## src/rtl/dc1_xbit_ctl_if.sv

```systemverilog
// dc1_xbit_ctl_if: the bus signals around the dc1_xbit protection-bit
// controller.
//
// The requester side carries the flush request and status, plus the two pbit
// write requesters wr0/wr1 with their grants.
//
// The array side carries the two RMW write ports write0/write1 and the
// bulk-insert path write_ins/write_data.
//
// Modports:
//   master - the requesters and the observer of the array-side outputs
//   slave  - the controller
interface dc1_xbit_ctl_if #(
`ifdef DCACHE_256K
    parameter int ADDR_WIDTH = 6
`else
    parameter int ADDR_WIDTH = 5
`endif
);
    localparam int AW = ADDR_WIDTH + 5;

    logic          flush_req;
    logic          flush_busy;
    logic          flush_done;

    logic          wr0_req;
    logic [AW-1:0] wr0_addrE;
    logic [AW-1:0] wr0_addrO;
    logic          wr0_odd;
    logic [1:0]    wr0_pbit;
    logic          wr0_d128;
    logic          wr0_gnt;

    logic          wr1_req;
    logic [AW-1:0] wr1_addrE;
    logic [AW-1:0] wr1_addrO;
    logic          wr1_odd;
    logic [1:0]    wr1_pbit;
    logic          wr1_d128;
    logic          wr1_gnt;

    logic          write0_clkEn;
    logic [AW-1:0] write0_addrE;
    logic [AW-1:0] write0_addrO;
    logic          write0_odd;
    logic [1:0]    write0_pbit;
    logic          write0_d128;

    logic          write1_clkEn;
    logic [AW-1:0] write1_addrE;
    logic [AW-1:0] write1_addrO;
    logic          write1_odd;
    logic [1:0]    write1_pbit;
    logic          write1_d128;

    logic [1:0]    write_ins;
    logic [15:0]   write_data;

    modport master (
        output flush_req,
        output wr0_req, wr0_addrE, wr0_addrO, wr0_odd, wr0_pbit, wr0_d128,
        output wr1_req, wr1_addrE, wr1_addrO, wr1_odd, wr1_pbit, wr1_d128,
        input  flush_busy, flush_done, wr0_gnt, wr1_gnt,
        input  write0_clkEn, write0_addrE, write0_addrO, write0_odd, write0_pbit, write0_d128,
        input  write1_clkEn, write1_addrE, write1_addrO, write1_odd, write1_pbit, write1_d128,
        input  write_ins, write_data
    );

    modport slave (
        input  flush_req,
        input  wr0_req, wr0_addrE, wr0_addrO, wr0_odd, wr0_pbit, wr0_d128,
        input  wr1_req, wr1_addrE, wr1_addrO, wr1_odd, wr1_pbit, wr1_d128,
        output flush_busy, flush_done, wr0_gnt, wr1_gnt,
        output write0_clkEn, write0_addrE, write0_addrO, write0_odd, write0_pbit, write0_d128,
        output write1_clkEn, write1_addrE, write1_addrO, write1_odd, write1_pbit, write1_d128,
        output write_ins, write_data
    );
endinterface

```

## src/rtl/dc1_xbit_ctl.sv

```systemverilog
// dc1_xbit_ctl: sequencer and arbiter in front of the L1 data-cache
// protection-bit array.
//
// Write arbitration:
//   - wr0 maps onto array port 0 and wr1 onto port 1.
//   - A request is held off when its key {odd, row} matches a write issued in
//     the previous cycle. The array's one-cycle RMW would otherwise drop the
//     earlier update.
//   - When both requests are eligible and their keys match, a round-robin bit
//     picks the winner.
//
// Flush: flush_req starts IDLE -> DRAIN -> SWEEP -> DONE. SWEEP clears every
// 16-bit half-row through write_ins/write_data.
//
// Ports:
//   clk - clock
//   rst - asynchronous, active-low reset
//   bus - dc1_xbit_ctl_if.slave: requesters, flush control and array ports
module dc1_xbit_ctl #(
`ifdef DCACHE_256K
    parameter int          ADDR_WIDTH = 6,
`else
    parameter int          ADDR_WIDTH = 5,
`endif
    parameter logic [15:0] FLUSH_DATA = 16'h0000
) (
    input  logic                clk,
    input  logic                rst,
    dc1_xbit_ctl_if.slave       bus
);
    localparam int AW = ADDR_WIDTH + 5;
    localparam int KW = ADDR_WIDTH + 1;
    localparam int CW = ADDR_WIDTH + 1;

    typedef enum logic [1:0] {IDLE, DRAIN, SWEEP, DONE} state_t;

    state_t        state, state_nxt;
    logic [CW-1:0] cnt, cnt_nxt;
    logic [AW-1:0] addr0, addr1, sweep_addr;
    logic [KW-1:0] key0, key1;
    logic [KW-1:0] iss0_key_p1, iss1_key_p1;
    logic          iss0_vld_p1, iss1_vld_p1;
    logic          rr;
    logic          open, elig0, elig1, clash, gnt0, gnt1;

    assign addr0 = bus.wr0_odd ? bus.wr0_addrO : bus.wr0_addrE;
    assign addr1 = bus.wr1_odd ? bus.wr1_addrO : bus.wr1_addrE;
    assign key0  = {bus.wr0_odd, addr0[ADDR_WIDTH+3:4]};
    assign key1  = {bus.wr1_odd, addr1[ADDR_WIDTH+3:4]};

    // cnt[0] picks the 16-bit half, the upper bits pick the row
    assign sweep_addr = {cnt[0], cnt[ADDR_WIDTH:1], 4'b0000};

    // Grants are combinational. They are gated by rst so that every output is
    // 0 while reset is held.
    always_comb begin
        open  = rst && (state == IDLE);
        elig0 = open && bus.wr0_req
              && !(iss0_vld_p1 && key0 == iss0_key_p1)
              && !(iss1_vld_p1 && key0 == iss1_key_p1);
        elig1 = open && bus.wr1_req
              && !(iss0_vld_p1 && key1 == iss0_key_p1)
              && !(iss1_vld_p1 && key1 == iss1_key_p1);
        clash = elig0 && elig1 && (key0 == key1);
        gnt0  = elig0 && !(clash && rr);
        gnt1  = elig1 && !(clash && !rr);
    end

    always_comb begin
        state_nxt = state;
        cnt_nxt   = cnt;
        case (state)
            IDLE:  if (bus.flush_req) state_nxt = DRAIN;
            DRAIN: begin
                cnt_nxt   = '0;
                state_nxt = SWEEP;
            end
            SWEEP: begin
                cnt_nxt = cnt + 1'b1;
                if (cnt == {CW{1'b1}}) state_nxt = DONE;
            end
            DONE:  state_nxt = IDLE;
            default: state_nxt = IDLE;
        endcase
    end

    always_comb begin
        bus.wr0_gnt      = gnt0;
        bus.wr1_gnt      = gnt1;
        bus.flush_busy   = rst && (state == DRAIN || state == SWEEP);
        bus.flush_done   = rst && (state == DONE);
        bus.write0_clkEn = gnt0;
        bus.write0_addrE = '0;
        bus.write0_addrO = '0;
        bus.write0_odd   = 1'b0;
        bus.write0_pbit  = 2'b00;
        bus.write0_d128  = 1'b0;
        bus.write1_clkEn = gnt1;
        bus.write1_addrE = '0;
        bus.write1_addrO = '0;
        bus.write1_odd   = 1'b0;
        bus.write1_pbit  = 2'b00;
        bus.write1_d128  = 1'b0;
        bus.write_ins    = 2'b00;
        bus.write_data   = 16'h0000;
        if (gnt0) begin
            bus.write0_addrE = bus.wr0_addrE;
            bus.write0_addrO = bus.wr0_addrO;
            bus.write0_odd   = bus.wr0_odd;
            bus.write0_pbit  = bus.wr0_pbit;
            bus.write0_d128  = bus.wr0_d128;
        end
        if (gnt1) begin
            bus.write1_addrE = bus.wr1_addrE;
            bus.write1_addrO = bus.wr1_addrO;
            bus.write1_odd   = bus.wr1_odd;
            bus.write1_pbit  = bus.wr1_pbit;
            bus.write1_d128  = bus.wr1_d128;
        end
        // The bulk-insert path takes its row/half from write0's address
        // buses, so both banks are cleared with a single address.
        if (rst && state == SWEEP) begin
            bus.write_ins    = 2'b11;
            bus.write_data   = FLUSH_DATA;
            bus.write0_addrE = sweep_addr;
            bus.write0_addrO = sweep_addr;
        end
    end

    // Stage p0 -> p1: record this cycle's issued writes for the next cycle's
    // hazard check. DRAIN and DONE issue nothing, so the valid bits are
    // already clear when the sweep returns to IDLE.
    always_ff @(posedge clk or negedge rst) begin
        if (!rst) begin
            state       <= IDLE;
            cnt         <= '0;
            iss0_vld_p1 <= 1'b0;
            iss1_vld_p1 <= 1'b0;
            rr          <= 1'b0;
        end else begin
            state       <= state_nxt;
            cnt         <= cnt_nxt;
            iss0_vld_p1 <= gnt0;
            iss1_vld_p1 <= gnt1;
            if (clash) rr <= ~rr;
        end
    end

    always_ff @(posedge clk) begin
        if (gnt0) iss0_key_p1 <= key0;
        if (gnt1) iss1_key_p1 <= key1;
    end
endmodule
```

## src/flat_wrapper.sv

```systemverilog
// flat-port wrapper written by rule: the top's interface ports become plain ports
module dc1_xbit_ctl_flat 
#(

    parameter int          ADDR_WIDTH = 5,

    parameter logic [15:0] FLUSH_DATA = 16'h0000
)
  (clk, rst, bus_flush_req, bus_wr0_req, bus_wr0_addrE, bus_wr0_addrO, bus_wr0_odd, bus_wr0_pbit, bus_wr0_d128, bus_wr1_req, bus_wr1_addrE, bus_wr1_addrO, bus_wr1_odd, bus_wr1_pbit, bus_wr1_d128, bus_flush_busy, bus_flush_done, bus_wr0_gnt, bus_wr1_gnt, bus_write0_clkEn, bus_write0_addrE, bus_write0_addrO, bus_write0_odd, bus_write0_pbit, bus_write0_d128, bus_write1_clkEn, bus_write1_addrE, bus_write1_addrO, bus_write1_odd, bus_write1_pbit, bus_write1_d128, bus_write_ins, bus_write_data);
  dc1_xbit_ctl_if #(.ADDR_WIDTH(ADDR_WIDTH)) bus_i ();
  input  logic clk;
  input  logic rst;
  input wire logic [$bits(bus_i.flush_req)-1:0] bus_flush_req;
  input wire logic [$bits(bus_i.wr0_req)-1:0] bus_wr0_req;
  input wire logic [$bits(bus_i.wr0_addrE)-1:0] bus_wr0_addrE;
  input wire logic [$bits(bus_i.wr0_addrO)-1:0] bus_wr0_addrO;
  input wire logic [$bits(bus_i.wr0_odd)-1:0] bus_wr0_odd;
  input wire logic [$bits(bus_i.wr0_pbit)-1:0] bus_wr0_pbit;
  input wire logic [$bits(bus_i.wr0_d128)-1:0] bus_wr0_d128;
  input wire logic [$bits(bus_i.wr1_req)-1:0] bus_wr1_req;
  input wire logic [$bits(bus_i.wr1_addrE)-1:0] bus_wr1_addrE;
  input wire logic [$bits(bus_i.wr1_addrO)-1:0] bus_wr1_addrO;
  input wire logic [$bits(bus_i.wr1_odd)-1:0] bus_wr1_odd;
  input wire logic [$bits(bus_i.wr1_pbit)-1:0] bus_wr1_pbit;
  input wire logic [$bits(bus_i.wr1_d128)-1:0] bus_wr1_d128;
  output wire logic [$bits(bus_i.flush_busy)-1:0] bus_flush_busy;
  output wire logic [$bits(bus_i.flush_done)-1:0] bus_flush_done;
  output wire logic [$bits(bus_i.wr0_gnt)-1:0] bus_wr0_gnt;
  output wire logic [$bits(bus_i.wr1_gnt)-1:0] bus_wr1_gnt;
  output wire logic [$bits(bus_i.write0_clkEn)-1:0] bus_write0_clkEn;
  output wire logic [$bits(bus_i.write0_addrE)-1:0] bus_write0_addrE;
  output wire logic [$bits(bus_i.write0_addrO)-1:0] bus_write0_addrO;
  output wire logic [$bits(bus_i.write0_odd)-1:0] bus_write0_odd;
  output wire logic [$bits(bus_i.write0_pbit)-1:0] bus_write0_pbit;
  output wire logic [$bits(bus_i.write0_d128)-1:0] bus_write0_d128;
  output wire logic [$bits(bus_i.write1_clkEn)-1:0] bus_write1_clkEn;
  output wire logic [$bits(bus_i.write1_addrE)-1:0] bus_write1_addrE;
  output wire logic [$bits(bus_i.write1_addrO)-1:0] bus_write1_addrO;
  output wire logic [$bits(bus_i.write1_odd)-1:0] bus_write1_odd;
  output wire logic [$bits(bus_i.write1_pbit)-1:0] bus_write1_pbit;
  output wire logic [$bits(bus_i.write1_d128)-1:0] bus_write1_d128;
  output wire logic [$bits(bus_i.write_ins)-1:0] bus_write_ins;
  output wire logic [$bits(bus_i.write_data)-1:0] bus_write_data;
  assign bus_i.flush_req = bus_flush_req;
  assign bus_i.wr0_req = bus_wr0_req;
  assign bus_i.wr0_addrE = bus_wr0_addrE;
  assign bus_i.wr0_addrO = bus_wr0_addrO;
  assign bus_i.wr0_odd = bus_wr0_odd;
  assign bus_i.wr0_pbit = bus_wr0_pbit;
  assign bus_i.wr0_d128 = bus_wr0_d128;
  assign bus_i.wr1_req = bus_wr1_req;
  assign bus_i.wr1_addrE = bus_wr1_addrE;
  assign bus_i.wr1_addrO = bus_wr1_addrO;
  assign bus_i.wr1_odd = bus_wr1_odd;
  assign bus_i.wr1_pbit = bus_wr1_pbit;
  assign bus_i.wr1_d128 = bus_wr1_d128;
  assign bus_flush_busy = bus_i.flush_busy;
  assign bus_flush_done = bus_i.flush_done;
  assign bus_wr0_gnt = bus_i.wr0_gnt;
  assign bus_wr1_gnt = bus_i.wr1_gnt;
  assign bus_write0_clkEn = bus_i.write0_clkEn;
  assign bus_write0_addrE = bus_i.write0_addrE;
  assign bus_write0_addrO = bus_i.write0_addrO;
  assign bus_write0_odd = bus_i.write0_odd;
  assign bus_write0_pbit = bus_i.write0_pbit;
  assign bus_write0_d128 = bus_i.write0_d128;
  assign bus_write1_clkEn = bus_i.write1_clkEn;
  assign bus_write1_addrE = bus_i.write1_addrE;
  assign bus_write1_addrO = bus_i.write1_addrO;
  assign bus_write1_odd = bus_i.write1_odd;
  assign bus_write1_pbit = bus_i.write1_pbit;
  assign bus_write1_d128 = bus_i.write1_d128;
  assign bus_write_ins = bus_i.write_ins;
  assign bus_write_data = bus_i.write_data;
  dc1_xbit_ctl #(.ADDR_WIDTH(ADDR_WIDTH), .FLUSH_DATA(FLUSH_DATA)) u_core (.clk(clk), .rst(rst), .bus(bus_i));
endmodule
```

## config.mk

```make
export PLATFORM = asap7
export DESIGN_NAME = dc1_xbit_ctl_flat
export DESIGN_NICKNAME = d
export VERILOG_FILES = /design/src/rtl/dc1_xbit_ctl_if.sv /design/src/rtl/dc1_xbit_ctl.sv /design/src/flat_wrapper.sv
export SDC_FILE = /design/constraint.sdc
export NUM_CORES = 1
export LEC_CHECK = 0
export ABC_AREA = 1
export BUFFER_PORTS_ARGS = -buffer_cell BUFx2_ASAP7_75t_R
export CAP_MARGIN = 30
export CORE_MARGIN = 1
export CORE_UTILIZATION = 52
export CORNER = TC
export CTS_BUF_LIST = BUFx2_ASAP7_75t_R BUFx4_ASAP7_75t_R BUFx8_ASAP7_75t_R
export CTS_CLUSTER_SIZE = 10
export DETAILED_ROUTE_END_ITERATION = 7
export GPL_ROUTABILITY_DRIVEN = 0
export GPL_TIMING_DRIVEN = 0
export PLACE_DENSITY_LB_ADDON = 0.25
export SYNTH_ARGS = -nofsm -noshare
export SYNTH_HDL_FRONTEND = slang
export SYNTH_SLANG_ARGS = --single-unit
```

## constraint.sdc

```tcl
# times in ps, capacitances in fF
create_clock -name clk -period 791 [get_ports clk]
set_input_delay 237.3 -clock clk [delete_from_list [all_inputs] [get_ports clk]]
set_output_delay 237.3 -clock clk [all_outputs]
set_load 2 [all_outputs]
```

## asap7_excerpts/config.mk

```make
# From asap7/config.mk (excerpt)
# The design's config.mk overrides what is set with ?=.
export DONT_USE_CELLS          = *x1p*_ASAP7* *xp*_ASAP7*
export DONT_USE_CELLS          += SDF* ICG*
export MIN_ROUTING_LAYER       ?= M2
export MIN_CLK_ROUTING_LAYER   ?= M4
export MAX_ROUTING_LAYER       ?= M7
```

## asap7_excerpts/tech.lef

```lef
# From asap7/lef/asap7_tech_1x_201209.lef (excerpt)
LAYER M2
  TYPE ROUTING ;
  DIRECTION HORIZONTAL ;
  WIDTH 0.018 ;
  PITCH 0.045 0.036 ;
END M2
LAYER M3
  TYPE ROUTING ;
  DIRECTION VERTICAL ;
  PITCH 0.036 ;
  WIDTH 0.018 ;
END M3
LAYER M4
  TYPE ROUTING ;
  DIRECTION HORIZONTAL ;
  PITCH 0.048 ;
  WIDTH 0.024 ;
END M4
LAYER M5
  TYPE ROUTING ;
  DIRECTION VERTICAL ;
  PITCH 0.048 ;
  WIDTH 0.024 ;
END M5
LAYER M6
  TYPE ROUTING ;
  DIRECTION HORIZONTAL ;
  PITCH 0.064 ;
  WIDTH 0.032 ;
END M6
LAYER M7
  TYPE ROUTING ;
  DIRECTION VERTICAL ;
  PITCH 0.064 ;
  WIDTH 0.032 ;
  TYPE ROUTING ;
  DIRECTION VERTICAL ;
END M7
# From asap7/lef/asap7sc7p5t_28_R_1x_220121a.lef (excerpt)
SITE asap7sc7p5t
  CLASS CORE ;
  SIZE 0.054 BY 0.270 ;
END asap7sc7p5t
```

## asap7_excerpts/setRC.tcl

```tcl
# From asap7/setRC.tcl (excerpt)
# kohm/um and fF/um, for estimates until the routed wires are extracted.
set_layer_rc -layer M2 -resistance 4.62311E-02 -capacitance 1.84542E-01
set_layer_rc -layer M3 -resistance 3.63251E-02 -capacitance 1.53955E-01
set_layer_rc -layer M4 -resistance 2.03083E-02 -capacitance 1.89434E-01
set_layer_rc -layer M5 -resistance 1.93005E-02 -capacitance 1.71593E-01
set_layer_rc -layer M6 -resistance 1.18619E-02 -capacitance 1.76146E-01
set_layer_rc -layer M7 -resistance 1.25311E-02 -capacitance 1.47030E-01
set_wire_rc -signal -resistance 3.23151E-02 -capacitance 1.73323E-01
set_wire_rc -clock -resistance 5.13971E-02 -capacitance 1.44549E-01
```

## asap7_excerpts/cells.lib

```liberty
/* Parts of the Liberty data used for synthesis and timing (excerpt, values as in the source).
   Cells: for some kinds of gate, the type with the most instances after synthesis of run 1. Some
   cells of the worst setup path after synthesis of run 1 are included. Delay tables are given for
   some arcs of that path, cut to the rows and columns near its slews and loads. Where several
   tables fit an arc's edges, the slowest sets its delay; tables that set no delay on this path are
   left out. All files have the units and conditions of the first. Everything else is left out. */
/* asap7/lib/NLDM/asap7sc7p5t_INVBUF_RVT_TT_nldm_220122.lib.gz */
library (asap7sc7p5t_INVBUF_RVT_TT_nldm_211120) {
  delay_model : table_lookup;
  capacitive_load_unit (1,ff);
  leakage_power_unit : "1pW";
  time_unit : "1ps";
  voltage_unit : "1V";
  nom_temperature : 25;
  nom_voltage : 0.7;
  operating_conditions (PVT_0P7V_25C) {
    process : 1;
    temperature : 25;
    voltage : 0.7;
  }
  lu_table_template (delay_template_7x7_x1) {
    variable_1 : input_net_transition;
    variable_2 : total_output_net_capacitance;
  }
  cell (BUFx12f_ASAP7_75t_R) {
    area : 0.26244;
    pin (Y) {
      direction : output;
      function : "A";
      max_capacitance : 368.64;
      timing () {
        related_pin : "A";
        timing_sense : positive_unate;
        timing_type : combinational;
        cell_rise (delay_template_7x7_x1) {
          index_1 ("10, 20, 40, 80");
          index_2 ("11.52, 23.04, 46.08");
          values ( \
            "19.547, 24.0485, 32.4115", \
            "22.7676, 27.2723, 35.6106", \
            "27.7024, 32.2982, 40.6709", \
            "34.5034, 39.1339, 47.5545" \
          );
        }
      }
    }
    pin (A) {
      direction : input;
      capacitance : 2.34288;
      rise_capacitance : 2.34288;
      fall_capacitance : 2.34141;
    }
  }
  cell (INVx1_ASAP7_75t_R) {
    area : 0.04374;
    leakage_power () {
      value : 51.1588;
    }
    pin (Y) {
      direction : output;
      function : "!A";
      max_capacitance : 46.08;
    }
    pin (A) {
      direction : input;
      capacitance : 0.619928;
      rise_capacitance : 0.619928;
      fall_capacitance : 0.619647;
    }
  }
  cell (INVx3_ASAP7_75t_R) {
    area : 0.0729;
    pin (Y) {
      direction : output;
      function : "!A";
      max_capacitance : 92.16;
      timing () {
        related_pin : "A";
        timing_sense : negative_unate;
        timing_type : combinational;
        cell_rise (delay_template_7x7_x1) {
          index_1 ("10, 20, 40, 80");
          index_2 ("2.88, 5.76, 11.52, 23.04");
          values ( \
            "9.49277, 13.3293, 20.9663, 36.239", \
            "12.6132, 17.0909, 24.6852, 39.9343", \
            "17.0825, 23.2044, 32.3012, 47.6313", \
            "23.0968, 31.5099, 44.1466, 62.6598" \
          );
        }
      }
    }
    pin (A) {
      direction : input;
      capacitance : 1.76686;
      rise_capacitance : 1.76574;
      fall_capacitance : 1.76686;
    }
  }
}
/* asap7/lib/NLDM/asap7sc7p5t_OA_RVT_TT_nldm_211120.lib.gz */
library (asap7sc7p5t_OA_RVT_TT_nldm_211120) {
  lu_table_template (delay_template_7x7_x1) {
    variable_1 : input_net_transition;
    variable_2 : total_output_net_capacitance;
  }
  cell (OAI21x1_ASAP7_75t_R) {
    area : 0.11664;
    leakage_power () {
      value : 140.085;
    }
    pin (Y) {
      direction : output;
      function : "(!A1 * !A2) + (!B)";
      max_capacitance : 46.08;
      timing () {
        related_pin : "A2";
        timing_sense : negative_unate;
        timing_type : combinational;
        cell_fall (delay_template_7x7_x1) {
          index_1 ("10, 20");
          index_2 ("2.88, 5.76, 11.52");
          values ( \
            "15.4091, 23.6117, 39.9646", \
            "17.8524, 26.0543, 42.4635" \
          );
        }
      }
    }
    pin (A1) {
      direction : input;
      capacitance : 1.1124;
      rise_capacitance : 1.1124;
      fall_capacitance : 1.09705;
    }
    pin (A2) {
      direction : input;
      capacitance : 0.952497;
      rise_capacitance : 0.952497;
      fall_capacitance : 0.952422;
    }
    pin (B) {
      direction : input;
      capacitance : 1.25069;
      rise_capacitance : 1.24855;
      fall_capacitance : 1.25069;
    }
  }
}
/* asap7/lib/NLDM/asap7sc7p5t_SIMPLE_RVT_TT_nldm_211120.lib.gz */
library (asap7sc7p5t_SIMPLE_RVT_TT_nldm_211120) {
  lu_table_template (delay_template_7x7_x1) {
    variable_1 : input_net_transition;
    variable_2 : total_output_net_capacitance;
  }
  cell (NAND2x1_ASAP7_75t_R) {
    area : 0.08748;
    leakage_power () {
      value : 91.2355;
    }
    pin (Y) {
      direction : output;
      function : "(!A) + (!B)";
      max_capacitance : 46.08;
    }
    pin (A) {
      direction : input;
      capacitance : 0.990183;
      rise_capacitance : 0.990183;
      fall_capacitance : 0.953971;
    }
    pin (B) {
      direction : input;
      capacitance : 0.990331;
      rise_capacitance : 0.988843;
      fall_capacitance : 0.990331;
    }
  }
  cell (NAND3x2_ASAP7_75t_R) {
    area : 0.2916;
    pin (Y) {
      direction : output;
      function : "(!A) + (!B) + (!C)";
      max_capacitance : 92.16;
      timing () {
        related_pin : "C";
        timing_sense : negative_unate;
        timing_type : combinational;
        cell_rise (delay_template_7x7_x1) {
          index_1 ("5, 10, 20, 40");
          index_2 ("1.44, 2.88, 5.76");
          values ( \
            "14.5076, 17.5812, 23.5632", \
            "16.2446, 19.3712, 25.4416", \
            "19.8865, 22.8768, 28.9642", \
            "26.763, 30.3928, 36.5125" \
          );
        }
      }
    }
    pin (A) {
      direction : input;
      capacitance : 2.64384;
      rise_capacitance : 2.63564;
      fall_capacitance : 2.64384;
    }
    pin (B) {
      direction : input;
      capacitance : 2.58437;
      rise_capacitance : 2.58437;
      fall_capacitance : 2.48256;
    }
    pin (C) {
      direction : input;
      capacitance : 2.38467;
      rise_capacitance : 2.38467;
      fall_capacitance : 2.26772;
    }
  }
  cell (NOR2x1_ASAP7_75t_R) {
    area : 0.08748;
    leakage_power () {
      value : 82.0628;
    }
    pin (Y) {
      direction : output;
      function : "(!A * !B)";
      max_capacitance : 46.08;
    }
    pin (A) {
      direction : input;
      capacitance : 1.00136;
      rise_capacitance : 0.963743;
      fall_capacitance : 1.00136;
    }
    pin (B) {
      direction : input;
      capacitance : 1.01718;
      rise_capacitance : 1.01718;
      fall_capacitance : 1.01471;
    }
  }
  cell (NOR2x2_ASAP7_75t_R) {
    area : 0.1458;
    pin (Y) {
      direction : output;
      function : "(!A * !B)";
      max_capacitance : 92.16;
      timing () {
        related_pin : "B";
        timing_sense : negative_unate;
        timing_type : combinational;
        cell_rise (delay_template_7x7_x1) {
          index_1 ("10, 20");
          index_2 ("1.44, 2.88, 5.76, 11.52");
          values ( \
            "9.89096, 12.8734, 18.6496, 29.9308", \
            "12.4282, 16.01, 21.7877, 33.1574" \
          );
        }
        cell_fall (delay_template_7x7_x1) {
          index_1 ("10, 20, 40");
          index_2 ("1.44, 2.88, 5.76");
          values ( \
            "9.17407, 11.6296, 16.5004", \
            "11.8038, 14.945, 20.0166", \
            "15.4181, 19.7415, 26.3428" \
          );
        }
      }
    }
    pin (A) {
      direction : input;
      capacitance : 1.93079;
      rise_capacitance : 1.86264;
      fall_capacitance : 1.93079;
    }
    pin (B) {
      direction : input;
      capacitance : 2.05083;
      rise_capacitance : 2.05083;
      fall_capacitance : 2.04352;
    }
  }
  cell (XOR2x2_ASAP7_75t_R) {
    area : 0.16038;
    pin (Y) {
      direction : output;
      function : "(A * !B) + (!A * B)";
      max_capacitance : 92.16;
      timing () {
        related_pin : "B";
        timing_sense : negative_unate;
        timing_type : combinational;
        when : "A";
        cell_rise (delay_template_7x7_x1) {
          index_1 ("10, 20");
          index_2 ("1.44, 2.88, 5.76");
          values ( \
            "34.2749, 38.0655, 44.5554", \
            "37.7394, 41.5295, 48.0387" \
          );
        }
      }
    }
    pin (A) {
      direction : input;
      capacitance : 0.920837;
      rise_capacitance : 0.839147;
      fall_capacitance : 0.920837;
    }
    pin (B) {
      direction : input;
      capacitance : 0.972031;
      rise_capacitance : 0.972031;
      fall_capacitance : 0.964337;
    }
  }
}
```

* Use of the excerpt's cells after synthesis of run 1 *
cells by type
  cell type         count  total area (um^2)
  NAND2x1           58     5.074
  INVx1             53     2.318
  NOR2x1            45     3.937
  OAI21x1           36     4.199
  XOR2x2            13     2.085
  NOR2x2            4      0.583
  BUFx12f           2      0.525
  INVx3             2      0.146
  NAND3x2           1      0.292
  other types (25)  149    21.826
  all cells         363    40.984

* Cell delays on the worst setup path before layout of run 1 *
Ideal clock, no wire load.

launch
  path kind = input to output
  arrival at the input port = 237.3 ps

arcs
  cell type  arc      transitions   input transition (ps)  fanout  output load (fF)  arc delay (ps)  output arrival (ps)
  BUFx6f     A to Y   rise to rise  0.0                    6       6.70              16.1            253.4
  INVx3      A to Y   rise to fall  14.1                   2       3.33              10.0            263.4
  BUFx12f    A to Y   fall to fall  11.0                   10      13.69             21.6            284.9
  NOR2x2     B to Y   fall to rise  13.6                   2       3.00              14.3            299.2
  NOR2x2     B to Y   rise to fall  18.7                   3       2.89              14.5            313.7
  XOR2x2     B to Y   fall to rise  19.8                   1       2.05              39.3            353.0
  NOR2x2     B to Y   rise to fall  15.3                   1       2.27              12.2            365.2
  NAND3x2    C to Y   fall to rise  14.3                   2       2.26              19.6            384.7
  INVx2      A to Y   rise to fall  23.6                   2       2.87              13.7            398.5
  NAND2x2    A to Y   fall to rise  14.9                   2       1.97              14.9            413.4
  OAI21x1    A2 to Y  rise to fall  16.7                   3       3.60              19.1            432.5
  INVx3      A to Y   fall to rise  28.9                   8       6.03              20.2            452.7
  BUFx12f    A to Y   rise to rise  24.3                   12      11.97             24.0            476.7
  BUFx2      A to Y   rise to rise  14.6                   1       2.00              21.7            498.4

at the end point
  arrival = 498.4 ps
  required time = 553.7 ps
  slack = 55.3 ps

==> metrics, run 1 <==
status finished clean; CP startpoint kind primary input; Rows 32; Clock Latency Late Sink 51 ps; antenna viol nets, final 0; required time of the critical path 554 ps; # setup viols final 0; YS warnings 1; minimum clock period 779 ps; DRC viols 0; worst path cell trace BUFx6f, INVx4, NOR2x1, NOR2x1, NAND2x1, NAND3x1, NOR3x1, NOR2x1, OA31x2, BUFx4f, BUFx6f, AND2x4, BUFx2; hold_ws 62.8 ps; Final Cycle Share 0.985; Max Freq 1.28 GHz; Main synth FF type DFFHQNx1; Max stage delay on crit path 33 ps; Total Wirelength 858 um; synthesized cell area 41.0 um^2; via count 3286; delay-heaviest family, CP simple AND/OR/NAND/NOR gates; Die Area 118 um^2; deepest clock path buffer count 2; port bufs 106; critical path launch point bus_wr0_odd; hold buffers post-CTS 0; CP max FO 12; largest net degree at the start of global routing 17; number of max-cap violations 0; first-pass GRT wire length 1.42 mm; Placed Instance Area 51.7 um^2; CTS Sinks 23; H-Tree Depth 1; Die Y 10.9 um; FF-to-FF Start u_core.iss0_key_p1[5]; io pins 125; Starting DRT DRC Count 40; grt ovf 0; die width 10.9 um; Final TNS setup 0 ps; area delta synth->final 26.8%; Clk pin slew, worst setup/hold paths 42 ps; post-DR wirelength/cell 1.53 um; Detail Placement HPWL 763 um; Crit Path Class in -> out; CTS root buffer BUFx2; Seq/Total Area, Yosys 0.187; flops & latches, synth 23; vias per inst 5.85; Core ar. 76.0 um^2; share of post-route cells with drive strength above 1 0.432; post-cts resize count 0; vias in the first global route 3333; post-layout net count 552; Hold WC Path Type reg -> reg; Final Skew 5.82 ps; arrival time of the worst setup path 542 ps; Final Max Tran Viols 0; Max-slew headroom 0.779; Yosys cell types 34; slowest stage cell, crit path OA31x2; Mean Syn Cell Area 0.113 um^2; design area 52.0 um^2; CTS Buf Count 3; PD cells 4400 nW/um^2; Leak 0.0466 uW; fillcell total 460; setup ws final 11.9 ps; Syn Inst Count 363; postcts setup bufs 0; CP dominant cell by count NOR2x1; Final Hold Vio Count 0; CP Capture Type output port; gr usage total 0.0896; Initial Util 0.539; TritonCTS clock tree built; DP Worst Slack 16.4 ps; Worst Tran Pin Value 70.9 ps; unrepaired setup endpoints after global routing no; Antenna Cells 0; ys async rst share 0.478; Pre-Repair DR Iteration Count 2; hold path startpoint u_core.iss1_key_p1[3]; Worst Path Buf+Inv 5; VDD IR max 1280 uV
## cells by family after synthesis
family | share of synthesized area
buf+inv | 0.141
xor+xnor | 0.0548
other cells | 0.00213
simple gates | 0.432
compound gates | 0.183
flops | 0.187
## power breakdown
group | switching (uW) | total (uW) | internal [uW] | leakage, uW
logic | 82.7 | 146 | 62.7 | 0.0419
registers | 14.7 | 67.1 | 52.5 | 0.00443
clock network | 11.5 | 16.1 | 4.58 | 0.000307
total | 109 | 229 | 120 | 0.0466
## layout make-up
class	count	area [um^2]	area share
multi-input cells	250	27.4	0.528
repair buffers	106	7.73	0.149
flip-flops and latches	23	7.67	0.148
plain buffers	31	3.18	0.0612
inverters	57	2.61	0.0502
well taps	64	1.87	0.0359
tie cells	27	1.18	0.0227
clock buffers	3	0.219	0.00421
clock inverters	1	0.0875	0.00168
## cells in the final DEF, fill, tap and decap left out, drive strengths merged, types with 4 or more instances in the layout
cell type  count
NOR2          49
AND2          36
DFFASRHQN     11
XOR2          13
NAND3          4
AND3           7
INV           58
NOR3           4
TIEHI         11
NAND2         68
DFFHQN        12
OAI21         36
AOI21         18
TIELO         16
BUF          140
AO21           5
## worst register-to-register path, stage by stage (launching register included)
cell	delay (ps)
DFFHQNx1	76
INVx1	27
NAND2x1	15
NAND3x1	16
AOI21x1	14
NAND2x1	18
OAI21x1	14
NOR2x1	20
NAND2x2	14
OAI21x1	25
BUFx6f	32
NOR2x1	15
AOI21x1	14
## metrics by stage
stage	total power (uW)	utilization	cells
floorplan	186	-	388
global placement	212	0.679	558
detailed placement	214	0.679	558
CTS	230	0.683	562
global route	238	0.683	562
finish	229	0.683	562
## Yosys cell counts, drive strengths merged, types with 4 or more instances
master | count | area (um^2)
AND2 | 36 | 4.20
AND3 | 7 | 0.612
AO21 | 5 | 0.437
AOI21 | 18 | 2.10
BUF | 31 | 3.18
DFFASRHQN | 11 | 4.17
DFFHQN | 12 | 3.50
INV | 57 | 2.61
NAND2 | 68 | 6.53
NAND3 | 4 | 0.773
NOR2 | 49 | 4.52
NOR3 | 4 | 0.642
OAI21 | 36 | 4.20
XOR2 | 13 | 2.08
## worst paths after layout
path	cells after the start	slack (ps)	end
min	1	63	u_core.iss1_key_p1[3]
max in group asynchronous	1	583	u_core.cnt[3]
min in group asynchronous	1	183	u_core.state[0]
min reg2reg	1	63	u_core.iss1_key_p1[3]
max	13	12	bus_write0_addrE[0]
max reg2reg	12	476	u_core.iss1_key_p1[2]
## registers in the layout, summed over array words and instances, names as in the netlist
| name | count |
|---|---|
| u_core.cnt | 6 |
| u_core.iss0_key_p1 | 6 |
| u_core.iss0_vld_p1 | 1 |
| u_core.iss1_key_p1 | 6 |
| u_core.iss1_vld_p1 | 1 |
| u_core.rr | 1 |
| u_core.state | 2 |
## routing by layer
metal  vias up  global-route usage  wire length [um]
M5           0              0.0382                61
M4          77              0.0351                79
M6           0                   0                 0
M1        1330                   -                 -
M2        1686               0.173               293
M3         193               0.189               424
M7           -                   0                 0
No activity file was read; power rests on OpenSTA's default activity.
==> run 2: changes to the inputs <==
--- a/config.mk
+++ b/config.mk
@@ -8,8 +8,10 @@
 export ABC_AREA = 1
 export BUFFER_PORTS_ARGS = -buffer_cell BUFx2_ASAP7_75t_R
 export CAP_MARGIN = 30
+export CELL_PAD_IN_SITES_DETAIL_PLACEMENT = 2
+export CELL_PAD_IN_SITES_GLOBAL_PLACEMENT = 2
 export CORE_MARGIN = 1
-export CORE_UTILIZATION = 52
+export CORE_UTILIZATION = 30
 export CORNER = TC
 export CTS_BUF_LIST = BUFx2_ASAP7_75t_R BUFx4_ASAP7_75t_R BUFx8_ASAP7_75t_R
 export CTS_CLUSTER_SIZE = 10
==> metrics, run 2 (synthesized netlist as in run 1, its figures left out) <==
share of post-route cells with drive strength above 1 0.441; Hold WC Path Type reg -> reg; Final Max Tran Viols 0; R2R setup slack 479 ps; Max-slew headroom 0.763; minimum clock period 774 ps; DRC viols 0; Die Y 13.7 um; required time of the critical path 554 ps; hold buffers post-CTS 0; Crit Path Class in -> out; die width 13.7 um; via count 3238; first-pass GRT wire length 1.71 mm; unrepaired setup endpoints after global routing no; design area 53.3 um^2; FF-to-FF Start u_core.iss0_key_p1[5]; Worst Tran Pin Value 76.0 ps; commonest non-fill, non-tap cells in the layout BUFx2 (126), NAND2x1 (58), INVx1 (53); CP max FO 12; post-layout util 0.405; Clock Latency Late Sink 55 ps; PD cells 4410 nW/um^2; VDD IR max 789 uV; Leak 0.0480 uW; io pins 125; commonest non-fill, non-tap cell in the layout BUFx2; post-cts resize count 0; antenna viol nets, final 0; area delta synth->final 30.1%; Worst Reg-to-Reg Cells 12; Starting DRT DRC Count 25; H-Tree Depth 1; Gate power share 0.635; Max Freq 1.29 GHz; CP Capture Type output port; hold_ws 65.5 ps; gr usage total 0.0695; Largest regs u_core.cnt x6, u_core.iss0_key_p1 x6, u_core.iss1_key_p1 x6; CTS root buffer BUFx4; CTS Sinks 23; Multi-input gate area 27.4 um^2; Antenna Cells 0; Clk pwr share 0.079; vias per inst 5.49; CTS Buf Count 3; Clk pin slew, worst setup/hold paths 25 ps; Die Area 187 um^2; Final Hold Vio Count 0; post-layout net count 560; Detail Placement HPWL 936 um; arrival time of the worst setup path 537 ps; largest net degree at the start of global routing 17; grt ovf 0; postcts setup bufs 0; Final Skew 3.78 ps; switching portion of total power 0.468; TritonCTS clock tree built; Reg area 7.67 um^2; post-DR wirelength/cell 1.79 um; Final Cycle Share 0.979; CP startpoint kind primary input; Crit Reg-Reg Endpoint u_core.iss1_key_p1[3]; number of max-cap violations 0; port bufs 106; Final TNS setup 0 ps; CP endpoint bus_write0_addrO[1]; Power Internal 125 uW; Pre-Repair DR Iteration Count 2; critical path launch point bus_wr0_odd; status finished clean; # setup viols final 0; Total Wirelength 1.06 mm; fillcell total 962; deepest clock path buffer count 2; sequential share of power 0.287; vias in the first global route 3493; Core ar. 132 um^2; Placed Instance Area 52.3 um^2; Initial Util 0.311; switching pwr 110 uW; Rows 42
run 2: cell count changes in the layout (fill, tap and decap cells not counted), sizes merged:
cell  before  now
BUF      140  148
run 2: worst min path at each step:
stage	cells past startpoint	to	start	slack, ps
6_report	1	u_core.iss1_key_p1[2]	u_core.iss1_key_p1[2]	65
4_1_cts	1	u_core.iss1_key_p1[0]	u_core.iss1_key_p1[0]	66
2_1_floorplan	1	u_core.iss1_key_p1[0]	u_core.iss1_key_p1[0]	61
5_1_grt	1	u_core.iss1_key_p1[1]	u_core.iss1_key_p1[1]	68
3_3_place_gp	1	u_core.iss1_key_p1[3]	u_core.iss1_key_p1[3]	66
3_5_place_dp	1	u_core.iss1_key_p1[3]	u_core.iss1_key_p1[3]	67
run 2: final cells by class:
class                      instances  area share
buffer                            31      0.0596
sequential                        23       0.144
clock buffer                       3     0.00574
timing repair buffer             114       0.158
inverter                          57      0.0489
multi-input combinational        250       0.515
tie                               27      0.0221
tap                               84      0.0459
clock inverter                     1     0.00109
run 2: per-layer routing:
metal | routed length, um | share of wire | vias up | GRT usage
M1 | - | - | 1346 | -
M2 | 404 | 0.38 | 1662 | 0.139
M3 | 525 | 0.50 | 164 | 0.147
M4 | 78 | 0.074 | 66 | 0.0297
M5 | 46 | 0.044 | 0 | 0.0208
M6 | 0 | 0 | 0 | 0
M7 | 0 | 0 | - | 0
run 2: power by group through the flow:
stage	Sequential [uW]	Clock (uW)	Combinational [uW]
6_report	67.3	18.5	149
4_1_cts	67.6	19.6	148
3_5_place_dp	68.9	0	148
2_1_floorplan	66.9	0	119
5_1_grt	68.7	20.4	158
3_3_place_gp	68.8	0	146
run 2: metrics by stage:
step | worst slack, ps | power, uW | cells
after global routing | 0.853 | 247 | 590
final | 16.5 | 235 | 590
after detailed placement | 11.9 | 217 | 578
after CTS | 10.5 | 236 | 582
after global placement | 14.7 | 215 | 578
after floorplan | 55.3 | 186 | 388
run 2: critical path: stages:
cell and delay (ps):
BUFx6f 20, BUFx6f 26, AND2x2 27, OAI21x1 14, NAND2x1 11, NAND2x1 20
NOR3x1 23, NOR2x1 22, OA31x2 33, BUFx4f 26, BUFx6f 29, AND2x4 21
BUFx2 20
==> run 3: changes to the inputs <==
--- a/config.mk
+++ b/config.mk
@@ -5,13 +5,14 @@
 export SDC_FILE = /design/constraint.sdc
 export NUM_CORES = 1
 export LEC_CHECK = 0
-export ABC_AREA = 1
+export ABC_AREA = 0
 export BUFFER_PORTS_ARGS = -buffer_cell BUFx2_ASAP7_75t_R
 export CAP_MARGIN = 30
 export CELL_PAD_IN_SITES_DETAIL_PLACEMENT = 2
 export CELL_PAD_IN_SITES_GLOBAL_PLACEMENT = 2
+export CORE_ASPECT_RATIO = 1.2
 export CORE_MARGIN = 1
-export CORE_UTILIZATION = 30
+export CORE_UTILIZATION = 29
 export CORNER = TC
 export CTS_BUF_LIST = BUFx2_ASAP7_75t_R BUFx4_ASAP7_75t_R BUFx8_ASAP7_75t_R
 export CTS_CLUSTER_SIZE = 10
@@ -22,3 +23,4 @@
 export SYNTH_ARGS = -nofsm -noshare
 export SYNTH_HDL_FRONTEND = slang
 export SYNTH_SLANG_ARGS = --single-unit
+export TNS_END_PERCENT = 5
==> metrics, run 3 <==
status finished with violations; violated checks setup timing; Starting DRT DRC Count 31; hold path startpoint u_core.iss1_key_p1[3]; Final Hold Vio Count 0; Initial Util 0.300; WHS Path Cells 1; post-DR wirelength/cell 2.18 um; hold buffers post-CTS 0; via count 3104; H-Tree Depth 1; Crit Path Class in -> out; DRC viols 0; hold_ws 64.6 ps; leading area contributor after synthesis DFFASRHQNx1; CP startpoint kind primary input; Die Area 166 um^2; Rows 43; Yosys cell types 38; VDD IR max 1570 uV; gr usage total 0.0830; critical path launch point bus_wr0_odd; Final Max Tran Viols 0; Largest regs u_core.cnt x6, u_core.iss0_key_p1 x6, u_core.iss1_key_p1 x6; Hold Path Sink u_core.iss1_key_p1[3]; largest net degree at the start of global routing 16; TritonCTS clock tree built; YS warnings 1; Max-slew headroom 0.764; CTS root buffer BUFx4; CP max FO 6; Clock Latency Late Sink 55 ps; Total Wirelength 1.15 mm; vias per inst 5.89; Mean Syn Cell Area 0.123 um^2; Pre-Repair DR Iteration Count 2; commonest non-fill, non-tap cells in the layout BUFx2 (97), BUFx6f (33), AND3x1 (25); CP Capture Type output port; flops & latches, synth 23; CTS Buf Count 3; R2R setup slack 400 ps; number of max-cap violations 0; arrival time of the worst setup path 562 ps; Core ar. 115 um^2; minimum clock period 800 ps; io pins 125; deepest clock path buffer count 2; ys async rst share 0.478; setup ws final -8.75 ps; area delta synth->final 51.1%; Antenna Cells 0; PD cells 4810 nW/um^2; Max Freq 1.25 GHz; die width 11.9 um; Clk pin slew, worst setup/hold paths 27 ps; Post-synth top cells AND3x1 (26), BUFx2 (26), AO21x1 (22); Detail Placement HPWL 848 um; Syn Inst Count 281; post-layout net count 495; Final Cycle Share 1.01; DP Cell Count 500; antenna viol nets, final 0; adder-cell area share of the yosys netlist 0; Synth top area share 0.121; unrepaired setup endpoints after global routing yes; # setup viols final 34; Die Y 13.9 um; Main synth FF type DFFHQNx1; XOR/XNOR share of the synthesized area 0.116; Simple-Gate Fraction of Synth Area 0.315; first-pass GRT wire length 1.73 mm; grt ovf 0; Leak 0.0595 uW; largest family of logic cells by synthesized area simple AND/OR/NAND/NOR gates; Crit Reg-Reg Endpoint u_core.iss1_vld_p1; synthesized cell area 34.4 um^2; port bufs 108; share of post-route cells with drive strength above 1 0.596; FF-to-FF Start u_core.iss0_key_p1[5]; required time of the critical path 554 ps; Compound-Gate Fraction of Synth Area 0.205; Synth area leaders DFFASRHQNx1 (12%), DFFHQNx1 (10%), AND2x4 (8.9%); vias in the first global route 3268; fin cells 527; Seq/Total Area, Yosys 0.223; Worst Reg-to-Reg Cells 13; CTS Sinks 23; Final Skew 3.19 ps; commonest non-fill, non-tap cell in the layout BUFx2; Worst Tran Pin Value 75.4 ps; Hold WC Path Type reg -> reg
run 3: cell types whose count changed after synthesis, moves of 8 or more:
cell / change
AND3x1: +19
AO21x1: +17
AO21x2: +17
AOI21x1: -17
INVx1: -33
NAND2x1: -52
NAND2x2: -9
NOR2x1: -28
OAI21x1: -34
OR3x1: +8
XNOR2x1: +8
XNOR2x2: +9
XOR2x2: -9
run 3: final cells by class:
| class | count | area (um^2) |
|---|---|---|
| clock buffer | 4 | 0.379 |
| tap | 86 | 2.51 |
| tie | 27 | 1.18 |
| inverter | 23 | 1.22 |
| buffer | 34 | 3.86 |
| timing repair inverter | 1 | 0.0875 |
| multi-input combinational | 198 | 22.2 |
| timing repair buffer | 131 | 12.9 |
| sequential | 23 | 7.67 |
| fill | 792 | 62.7 |
run 3: power by group:
group	internal, uW	total, uW	switching [uW]
logic	90.8	160	69.3
registers	54.4	70.6	16.3
clock network	8.17	19.4	11.2
run 3: cells by family (layout without fill, tap and decap cells):
logic type	after synthesis	in the layout
buffers and inverters	58	193
AO/OA/AOI/OAI	67	67
other	2	27
AND/OR/NAND/NOR	107	107
flip-flops	23	23
XOR/XNOR	24	24
run 3: per-stage QoR:
step | area, um^2 | utilization | total power [uW] | TNS (ps) | setup slack, ps
after floorplan | 35.5 | - | 182 | 0 | 20.7
after global placement | 45.9 | 0.400 | 212 | -1389 | -46.7
after detailed placement | 45.9 | 0.400 | 213 | -1503 | -49.9
after CTS | 51.5 | 0.448 | 249 | -56.8 | -7.07
after global routing | 52.0 | 0.454 | 260 | -376 | -16.5
final | 52.0 | 0.454 | 250 | -127 | -8.75
run 3: worst max-delay path, cell delays in order:
cell and delay (ps):
BUFx12f 14, BUFx12f 17, AND2x4 17, AO21x2 34, XNOR2x2 32, AND4x1 37, NAND2x1 15, OR4x1 41
BUFx6f 22, NAND2x2 15, INVx4 12, BUFx6f 21, AO21x2 25, BUFx6f 18
run 3: routing by layer:
metal / vias to the layer above / routed length [um] / GRT usage
M7: - / 0 / 0
M6: 0 / 0 / 0
M5: 0 / 68 / 0.0275
M4: 83 / 81 / 0.0213
M3: 180 / 617 / 0.188
M2: 1641 / 381 / 0.162
M1: 1200 / - / -
run 3: repair_timing:
action                                  in CTS  in global routing
endpoints found under the setup margin      50                 46
pin swaps                                   15                 10
hold endpoints to repair                     0                  0
setup buffers                               18                  2
gates resized for setup                    101                 12
gates cloned                                 4                  0
run 3: worst max path at each step:
stage / slack [ps] / to / depth (start not counted)
3_3_place_gp: -47 / bus_write0_addrO[7] / 14
5_1_grt: -17 / bus_write0_addrO[6] / 14
4_1_cts: -7 / bus_write0_addrO[4] / 14
6_report: -9 / bus_write0_addrO[6] / 14
2_1_floorplan: 21 / bus_write0_addrE[5] / 12
3_5_place_dp: -50 / bus_write0_addrO[7] / 14
